--- config.mk ---
export PLATFORM = asap7
export DESIGN_NAME = sigmoid_scheduler
export DESIGN_NICKNAME = d
export VERILOG_FILES = /design/src/rtl/sigmoid_scheduler.sv
export SDC_FILE = /design/constraint.sdc
export NUM_CORES = 1
export LEC_CHECK = 0
export BUFFER_PORTS_ARGS = -buffer_cell BUFx2_ASAP7_75t_R
export CAP_MARGIN = 20
export CORE_MARGIN = 1
export CORE_UTILIZATION = 40
export CORNER = TC
export DETAILED_ROUTE_END_ITERATION = 16
export PLACE_DENSITY = 0.74
export SLEW_MARGIN = 40
export SYNTH_ARGS = -nofsm -noshare
export SYNTH_HDL_FRONTEND = slang
export SYNTH_HIERARCHICAL = 1
export SYNTH_MINIMUM_KEEP_SIZE = 0
export SYNTH_SLANG_ARGS = --single-unit
--- constraint.sdc ---
# times in ps, capacitances in fF
create_clock -name clk -period 1220 [get_ports clk]
set_input_delay 183 -clock clk [delete_from_list [all_inputs] [get_ports clk]]
set_output_delay 183 -clock clk [all_outputs]
set_load 5 [all_outputs]
--- src/rtl/sigmoid_scheduler.sv ---
// Round-robin scheduler sharing one sigmoid unit among NUM_REQ neuron accumulators.
// Ports: clk, rst_n, start, req_valid/req_data/req_ready, out_valid/out_ready/out_data/out_id, busy, done.

// Sigmoid approximation: y = floor(16 * sigmoid(x)), x signed fixed point with QN fraction bits.
// Ports: x (accumulator word), y (0..15).
module sigmoid #(
  parameter int N  = 2,
  parameter int QM = 12,
  parameter int QN = 20,
  localparam int W = N + QM + QN
) (
  input  logic [W-1:0] x,
  output logic [7:0]   y
);

  // |ln(k/(16-k))| for k = 8+d, in Q20, floored; y steps at +/- these points.
  function automatic longint th(input int d);
    longint m;
    case (d)
      1:       m = 64'sd263522;
      2:       m = 64'sd535639;
      3:       m = 64'sd826757;
      4:       m = 64'sd1151978;
      5:       m = 64'sd1537565;
      6:       m = 64'sd2040434;
      7:       m = 64'sd2839596;
      default: m = 64'sd0;
    endcase
    return (m <<< QN) >>> 20;
  endfunction

  logic signed [63:0] xs;

  always_comb begin
    xs = {{(64-W){x[W-1]}}, x};
    y  = 8'(xs >= 64'sd0);
    for (int d = 1; d <= 7; d++) begin
      y = y + 8'(xs > th(d));
      y = y + 8'(xs >= -th(d));
    end
  end

endmodule

module sigmoid_scheduler #(
  parameter int NUM_REQ = 4,
  parameter int N       = 2,
  parameter int QM      = 12,
  parameter int QN      = 20,
  localparam int W      = N + QM + QN,
  localparam int IDW    = (NUM_REQ > 1) ? $clog2(NUM_REQ) : 1
) (
  input  logic                 clk,
  input  logic                 rst_n,
  input  logic                 start,
  input  logic [NUM_REQ-1:0]   req_valid,
  input  logic [NUM_REQ*W-1:0] req_data,
  output logic [NUM_REQ-1:0]   req_ready,
  output logic                 out_valid,
  input  logic                 out_ready,
  output logic [7:0]           out_data,
  output logic [IDW-1:0]       out_id,
  output logic                 busy,
  output logic                 done
);

  typedef enum logic [1:0] {IDLE, RUN, DRAIN, DONE} state_t;

  localparam logic [IDW:0] NR = (IDW+1)'(NUM_REQ);

  state_t             state, nxt;
  logic [NUM_REQ-1:0] served;
  logic [IDW-1:0]     rr_ptr;
  logic               s1_v;
  logic [W-1:0]       s1_d;
  logic [IDW-1:0]     s1_id;
  logic [7:0]         sig_y;

  logic               found;
  logic [IDW:0]       idx;
  logic               gnt_v;
  logic [IDW-1:0]     gnt_id;
  logic [NUM_REQ-1:0] gnt_oh;
  logic               s2_load;
  logic               s1_free;
  logic               all_srv;

  sigmoid #(.N(N), .QM(QM), .QN(QN)) u_sig (
    .x (s1_d),
    .y (sig_y)
  );

  assign s2_load = !out_valid || out_ready;
  assign s1_free = !s1_v || s2_load;

  // Search from rr_ptr upward, wrapping, for the first unserved valid requester.
  always_comb begin
    found  = 1'b0;
    idx    = '0;
    gnt_id = '0;
    for (int j = 0; j < NUM_REQ; j++) begin
      idx = {1'b0, rr_ptr} + (IDW+1)'(j);
      if (idx >= NR) idx = idx - NR;
      if (!found && req_valid[idx[IDW-1:0]]
          && !served[idx[IDW-1:0]]) begin
        found  = 1'b1;
        gnt_id = idx[IDW-1:0];
      end
    end
    gnt_v   = found && (state == RUN) && s1_free;
    gnt_oh  = gnt_v ? (NUM_REQ'(1) << gnt_id) : '0;
    all_srv = (served | gnt_oh) == {NUM_REQ{1'b1}};
  end

  always_ff @(posedge clk) begin
    if (!rst_n) state <= IDLE;
    else        state <= nxt;
  end

  always_comb begin
    nxt = state;
    unique case (state)
      IDLE:    if (start) nxt = RUN;
      RUN:     if (gnt_v && all_srv) nxt = DRAIN;
      // Leave on the edge that completes the last handshake.
      DRAIN:   if (!s1_v && s2_load) nxt = DONE;
      DONE:    nxt = IDLE;
      default: nxt = IDLE;
    endcase
  end

  always_comb begin
    req_ready = gnt_oh;
    busy      = state != IDLE;
    done      = state == DONE;
  end

  always_ff @(posedge clk) begin
    if (!rst_n) begin
      served    <= '0;
      rr_ptr    <= '0;
      s1_v      <= 1'b0;
      s1_d      <= '0;
      s1_id     <= '0;
      out_valid <= 1'b0;
      out_data  <= '0;
      out_id    <= '0;
    end else begin
      if (s2_load) begin
        out_valid <= s1_v;
        if (s1_v) begin
          out_data <= sig_y;
          out_id   <= s1_id;
        end
      end
      if (gnt_v) begin
        s1_v           <= 1'b1;
        s1_d           <= req_data[int'(gnt_id)*W +: W];
        s1_id          <= gnt_id;
        served[gnt_id] <= 1'b1;
        rr_ptr <= (gnt_id == IDW'(NUM_REQ-1)) ? '0
                : gnt_id + IDW'(1);
      end else if (s2_load) begin
        s1_v <= 1'b0;
      end
      if (state == IDLE && start) begin
        served <= '0;
        rr_ptr <= '0;
      end
    end
  end

endmodule

* After elaboration in Yosys (flattened, before gate mapping)
Index checks and enable logic that the tools add are counted.
** Word-level totals
- Bits in registers :: 56
- Input bits :: 144
- Output and inout port bits :: 17
- Word-level logic and storage cells :: 138
** Operators by class
- Add/subtract/negate cells :: 22
- $mul :: 1
- $lt $le $gt $ge :: 25
- Equal/unequal tests :: 8
- Shift-type cells :: 2
- Mux-type cells :: 38
- Bitwise gates (word level) :: 3
- Reductions and logical operators :: 30
** Operators by type and width (number)
- $shiftx A136 B9 Y34 :: 1
- $add A8 B1 Y8 :: 13
- $ge A34 B22 Y1 const B :: 3
- $gt A34 B22 Y1 const B :: 3
- $ge A34 B21 Y1 const B :: 2
- $gt A34 B21 Y1 const B :: 2
- $ge A34 B1 Y1 const B :: 1
- $ge A34 B20 Y1 const B :: 1
- $ge A34 B23 Y1 const B :: 1
- $gt A34 B20 Y1 const B :: 1
- $gt A34 B23 Y1 const B :: 1
- $mux W2 :: 12
- $bmux W1 S2 :: 8
- $lt A2 B3 Y1 const B :: 5
- $mux W1 :: 15
- $logic_and A1 B1 Y1 :: 13
- $ge A3 B3 Y1 const B :: 3
- $logic_not A1 Y1 :: 9
- $or A4 B4 Y4 :: 2
- $pmux W2 S4 :: 1
- $sub A2 B1 Y2 const B :: 4
- $mul A2 B5 Y7 const B :: 1
- $add A2 B2 Y3 const B :: 2
- $eq A2 B2 Y1 const B :: 3
- other kinds (19) :: 22

* Logic depth before layout (Yosys ltp)
Gate-level depths: netlist of run 1.
- Depth after elaboration :: 27
- Mapped depth :: 14
- Gate-level depth less buffers :: 12

* Hierarchy
Netlist of run 1, hierarchy kept.
** Modules (own cells, without submodules)
- sigmoid_scheduler :: times used 1, cells each 414, area each 51.497 µm², seq. area each 16.330 µm²
- sigmoid :: times used 1, cells each 272, area each 26.550 µm², seq. area each 0.000 µm²

* Least setup slack after synthesis of run 1
OpenSTA, ideal clock, no wires.
- Path type :: in2out
- Start point :: in req_valid[1]
- End point :: out req_ready[3]
- Arrival :: 395.6 ps
- Required time :: 1037.0 ps
- Path slack :: 641.4 ps
- Cell stages on the path :: 7
- Buffers on the path :: 2
- Cell sequence :: AND2x2 -> AO221x1 -> OR3x1 -> BUFx4f -> BUFx2 -> OR3x1 -> INVx1
** On the way
- Longest elaborated chain between the ends :: 19
- Elaborated cells on any way between the ends :: 30
- Classes of those cells :: shift (1); mux (17); reduce/logical (12)
** Ends and longest elaborated chain
- start: declaration :: RTL line 56 : input logic [NUM_REQ-1:0] req_valid,
- $bmux W1 S2 :: RTL line 104 : if (!found && req_valid[idx[IDW-1:0]]
- $mux W1 (implied by the code) :: RTL line 104
- $logic_and A1 B1 Y1 :: RTL line 105 : && !served[idx[IDW-1:0]]) begin
- $mux W1 :: RTL line 104
- $logic_not A1 Y1 :: RTL line 104
- $logic_and A1 B1 Y1 :: RTL line 104
- $logic_and A1 B1 Y1 :: RTL line 105
- $mux W1 :: RTL line 104
- [2 not listed]
- $logic_and A1 B1 Y1 :: RTL line 105
- $mux W1 :: RTL line 104
- $logic_not A1 Y1 :: RTL line 104
- $logic_and A1 B1 Y1 :: RTL line 104
- $logic_and A1 B1 Y1 :: RTL line 105
- $mux W1 :: RTL line 104
- $logic_and A1 B1 Y1 (2 in a row) :: RTL line 110 : gnt_v = found && (state == RUN) && s1_free;
- $mux W4 (*) :: RTL line 111 : gnt_oh = gnt_v ? (NUM_REQ'(1) << gnt_id) : '0;
- end: declaration :: RTL line 58 : output logic [NUM_REQ-1:0] req_ready,
Every way passes the cells marked *; elsewhere a longest branch is shown, timed or not. The select of a mux whose other input is x is not followed.

* Final worst setup path of run 1
Ends and elaborated chain as after synthesis.

==> summary.txt, run 1 <==
status: complete, no violations
worst clock skew: 4.67 ps
WL M3: 959 um
n_diodes: 0
dpl hpwl: 1590 um
number of global-route vias before repair: 6,644
H-tree levels: 2
number of fill cells: 995
Via density: 8.05
gpl congestion: 0.580
clock power share: 14.5%
CTS root buf: BUFx4
final period demand of the worst path: 599 ps
Yosys Warn Count: 33
M2 wire length: 740 um
RSZ-0062 raised after global routing: no
Hold WC Path Type: flop to flop
DP Area: 88.4 um2
Max Clk Rate: 1670 MHz
Iter 0 DRT Violations: 226
Seq cells post-synth: 56
Psw: 0.0833 mW
CTS tree: done
CP max-delay cell: OR3x1
Post-Layout Cell Count: 904
Syn Inst Count: 686
Die ar.: 255 um2
hold slack: 65.6 ps
Rows: 51
CP required: 1037 ps
IO Count: 161
Lkg Pwr: 77.6 nW
area of the mapped netlist: 78.0 um2
Final TNS setup: 0 ps
gr ovfl total: 0
Worst Setup End Kind: primary output
proportion of layout cells with a drive suffix above 1: 47.1%
Worst-path clk slew: 32 ps
worst skew pair latency: 62 ps
CP Launch Type: input pin
routed wire length: 2050 um
Hold Buf Count CTS: 0
WP buf/inv: 4
die width: 16.0 um
worst stage delay on the critical path: 47 ps
area leader, netlist: DFFHQNx1
cts repair resizes: 0
Final Core Density: 46.9%
first-pass GRT wire length: 3210 um
routed len/inst: 2.27 um
Clock Sinks: 56
hold violation count in the final report: 0
I/O Buffers: 160
endpoints failing setup: 0
initial core utilization: 40.7%
critical-path maximum fanout: 13
Final WS setup: 621 ps
Setup CP Type: input pin to primary output
Setup WS pre-CTS: 623 ps
internal power: 0.134 mW
normalized max-slew margin: 45.5%
Synth top area share: 20.9%
dpl cells: 894
drt drc: 0
Max Cap Violations: 0
P per Cell Area: 2420 nW/um2
Max VDD drop: 718 uV
Worst Tran Pin Value: 174 ps
Comb power frac: 55.0%
CTS buffer count: 5
largest net degree at the start of global routing: 53
Synth Flop Type: DFFHQNx1
Slew Limit Fails: 0
CP arrival: 416 ps
sequential area share after synthesis: 20.9%
CP delay by family, top: simple AND/OR/NAND/NOR gates
Mapped Avg Cell Area: 0.114 um2
switch share: 38.3%
flip-flop and latch area: 16.3 um2
die span in y: 16.0 um
antenna viol nets, final: 0
nets@finish: 945
DR WL M4: 258 um
ys async rst share: 0%
Area Overhead vs Synth: 15.3%
total track usage: 9.32%
Flop pwr share: 30.6%
postcts setup bufs: 0
vias post-DR: 7,276
period utilisation layout: 49.1%
CTS max path bufs: 2
total core area: 192 um2
Pre-antenna DRT Iters: 4
count of different cell masters after synthesis: 47
CP Cell Sequence: BUFx2 -> AND2x2 -> AO221x1 -> OR3x1 -> BUFx6f -> OR3x1 -> INVx1 -> BUFx2
design area: 90.0 um2
area of the multi-input gates: 51.6 um2
Synth area leaders: DFFHQNx1, OA21x2, AO222x2, AO21x1, AND4x1
Tot Pwr: 0.217 mW
[final cells by class]
| type | instances | area share (%) |
|---|---|---|
| Timing Repair Buffer | 176 | 15.4 |
| Inverter | 86 | 4.26 |
| Clock buffer | 6 | 0.794 |
| Tap cell | 102 | 3.31 |
| Multi-Input combinational cell | 472 | 57.4 |
| Tie cell | 4 | 0.194 |
| Clock inverter | 2 | 0.470 |
| Sequential cell | 56 | 18.2 |
[synth_stat cells (20+ instances only)]
cell type   n
OA21x2     79
AO21x1     62
AND3x1     20
DFFHQNx1   56
OR4x1      24
INVx1      84
AND4x1     48
AO222x2    34
AND2x2     26
BUFx2      54
OR3x1      25
[layer usage]
metal,vias up,global-route usage (%),part of all wire [%]
M2,3793,20.7,36
M7,-,0,0
M6,0,0,0
M1,2799,-,-
M5,0,2.95,4.4
M4,97,3.75,13
M3,587,18.1,47
[worst reg2reg max path, stage delays in order (launching register included)]
cell	delay, ps
DFFHQNx1	53
INVx1	52
INVx1	41
OR4x1	43
OR4x1	43
OR3x1	34
NAND3x1	19
AND5x1	48
OR2x2	26
XNOR2x1	27
OA31x2	34
XOR2x1	20
OA211x2	27
[cells by family (layout without fill, tap and decap cells)]
kind of cell / after synthesis / after routing / share of synthesized area (%)
buf+inv: 157 / 270 / 12.9
fa+ha+maj: 1 / 1 / 0.168
flops: 56 / 56 / 20.9
compound gates: 241 / 241 / 36.5
other cells: 1 / 4 / 0.0560
simple gates: 225 / 225 / 28.4
xor+xnor: 5 / 5 / 1.10
[layout by cell type, fill, tap and decap left out, drive strengths merged, types with 5 or more instances in the layout]
cell    count
OR5        10
OA21       79
AND3       21
OR3        25
AO222      34
NOR2       12
BUF       182
NAND3       5
AND2       27
NAND2      20
DFFHQN     56
AND4       52
OA211      19
OR4        27
AND5       14
AO221       6
AOI21      11
AO21       63
OAI21      10
OR2        12
INV        87
[flip-flops by register name, indices dropped and copies added, names as in the netlist, 2 cells and up]
| name | count |
|---|---|
| out_data | 8 |
| out_id | 2 |
| rr_ptr | 2 |
| s1_d | 34 |
| s1_id | 2 |
| served | 4 |
| state | 2 |
[power groups by stage]
stage / registers [mW] / clock network, mW / logic [mW]
after floorplan: 0.0681 / 0 / 0.105
after CTS: 0.0665 / 0.0318 / 0.118
after global routing: 0.0667 / 0.0335 / 0.124
after detailed placement: 0.0689 / 0 / 0.118
after global placement: 0.0688 / 0 / 0.115
final: 0.0664 / 0.0314 / 0.119
[final timing paths]
kind	startpoint	endpoint	slack, ps	cells after the start
setup / recovery	req_valid[1]	req_ready[3]	621	8
hold / removal	served[1]	served[1]	66	1
setup reg to reg	s1_d[6]	out_data[2]	744	12
hold reg to reg	served[1]	served[1]	66	1
No activity file was read; power rests on OpenSTA's default activity.
==> inputs of run 2 (changes only) <==
Clock period 1220 ps to 600 ps, I/O delays scaled along.
==> run 2 against run 1 <==
  * Hold slack worse by 11 ps
  * Clock power up 100%
  * Die area is the same
  * Register-to-register slack got worse by 620 ps
  * Core utilization decreased by 0.64 points
  * Largest cell class unchanged
  * Total power up 100%
==> summary.txt, run 2 (synthesis gave the netlist of run 1 again) <==
routed wire length: 2020 um (-1.5%)
worst clock skew: 5.08 ps (+0.414 ps)
die width: 16.0 um (unchanged)
Final Core Density: 46.3% (-0.64 points)
Worst-path clk slew: 34 ps (+2 ps)
Max Cap Violations: 0 (unchanged)
largest net degree at the start of global routing: 53 (unchanged)
nets@finish: 937 (-0.85%)
M2 wire length: 698 um (-5.7%)
CTS root buf: BUFx4
routed len/inst: 2.25 um (-0.63%)
Iter 0 DRT Violations: 321 (+42%)
biggest regs: s1_d x34, out_data x8, served x4
CP required: 652 ps (-385 ps)
endpoints failing setup: 0 (unchanged)
drt drc: 0 (unchanged)
IO Count: 161 (unchanged)
gr ovfl total: 0 (unchanged)
H-tree levels: 2 (unchanged)
postcts setup bufs: 0 (unchanged)
Slew Limit Fails: 0 (unchanged)
CTS max path bufs: 2 (unchanged)
Max VDD drop: 1520 uV (+110%)
CP Launch Type: flop
normalized max-slew margin: 45.8% (+0.30 points)
status: complete, no violations
dpl hpwl: 1560 um (-1.9%)
proportion of layout cells with a drive suffix above 1: 46.6% (-0.53 points)
Worst Setup End Kind: flop
Die ar.: 255 um2 (unchanged)
RSZ-0062 raised after global routing: no
flip-flop and latch area: 16.3 um2 (unchanged)
gpl congestion: 0.606 (+4.4%)
Reg with most FFs: s1_d
final period demand of the worst path: 474 ps
first-pass GRT wire length: 3210 um (-0.12%)
number of fill cells: 1,017 (+2.2%)
hold violation count in the final report: 0 (unchanged)
CP arrival: 525 ps (+110 ps)
Lkg Pwr: 75.0 nW (-3.4%)
cts repair resizes: 0 (unchanged)
critical-path maximum fanout: 19 (+6)
Clock Sinks: 56 (unchanged)
Setup CP Type: flop to flop
Pre-antenna DRT Iters: 4 (unchanged)
antenna viol nets, final: 0 (unchanged)
initial core utilization: 40.7% (unchanged)
vias post-DR: 7,161 (-1.6%)
WL M3: 935 um (-2.5%)
die span in y: 16.0 um (unchanged)
Via density: 7.99 (-0.70%)
n_diodes: 0 (unchanged)
CTS tree: done
I/O Buffers: 160 (unchanged)
Worst Tran Pin Value: 174 ps (-0.948 ps)
period utilisation layout: 79.0%
CTS buffer count: 5 (unchanged)
Largest register FFs: 34 (unchanged)
number of global-route vias before repair: 6,560 (-1.3%)
Hold Buf Count CTS: 0 (unchanged)
Area Overhead vs Synth: 13.7%
most common cell after layout, fill and taps aside: BUFx2
most frequent cells in the layout: BUFx2, INVx1, OA21x2
worst skew pair latency: 64 ps (about the same)
Rows: 51 (unchanged)
Hold WC Path Type: input pin to flop
Final TNS setup: 0 ps (unchanged)
Max Clk Rate: 2110 MHz
Tot Pwr: 0.438 mW (+100%)
P per Cell Area: 4930 nW/um2 (+100%)
total core area: 192 um2 (unchanged)
area of the multi-input gates: 51.6 um2 (unchanged)
total track usage: 9.34% (+0.021 points)
DR WL M4: 285 um (+10%)
==> run 2: final timing paths <==
| path | start | endpoint | slack [ps] | cells past startpoint |
|---|---|---|---|---|
| max | s1_d[20] | out_data[2] | 126 | 12 |
| min reg2reg | served[1] | served[1] | 61 | 1 |
| max reg2reg | s1_d[20] | out_data[2] | 126 | 12 |
| min | rst_n | state[0] | 55 | 2 |
==> run 2: power by group <==
group	switching, mW	leakage (nW)	internal, mW
clock network	0.0392	1.16	0.0245
logic	0.123	61.3	0.116
registers	0.00582	12.6	0.129
==> run 2: through the flow <==
stage	cell area (um2)	hold WS (ps)	setup WS, ps	std cells
after global routing	88.7	50.7	116	896
final	88.7	54.7	126	896
after detailed placement	87.1	63.2	134	886
after global placement	87.1	62.5	138	886
after CTS	88.3	57.0	132	894
after floorplan	78.2	57.9	154	689
==> run 2: layout make-up <==
cell class / count / share of cell area [%]
Clock inverter: 2 / 0.477
Tap cell: 102 / 3.35
Multi-Input combinational cell: 472 / 58.2
Tie cell: 4 / 0.197
Inverter: 86 / 4.32
Sequential cell: 56 / 18.4
Timing Repair Buffer: 168 / 14.3
Clock buffer: 6 / 0.805
==> run 2: critical path, cell delays in order, from the launching register on <==
cell and delay (ps):
DFFHQNx1 54, INVx1 60, INVx1 32, OR4x1 40, OR4x1 42, OR3x1 35, NAND3x1 19, AND5x1 47
OR2x2 25, XNOR2x1 26, OA31x2 33, XOR2x1 20, OA211x2 27
==> run 2: metal layers <==
metal | global-route usage [%] | part of all wire, % | up-vias
M7 | 0 | 0 | -
M6 | 0 | 0 | 0
M5 | 3.26 | 4.9 | 0
M4 | 3.77 | 14 | 100
M3 | 18.0 | 46 | 624
M2 | 20.6 | 35 | 3654
M1 | - | - | 2783
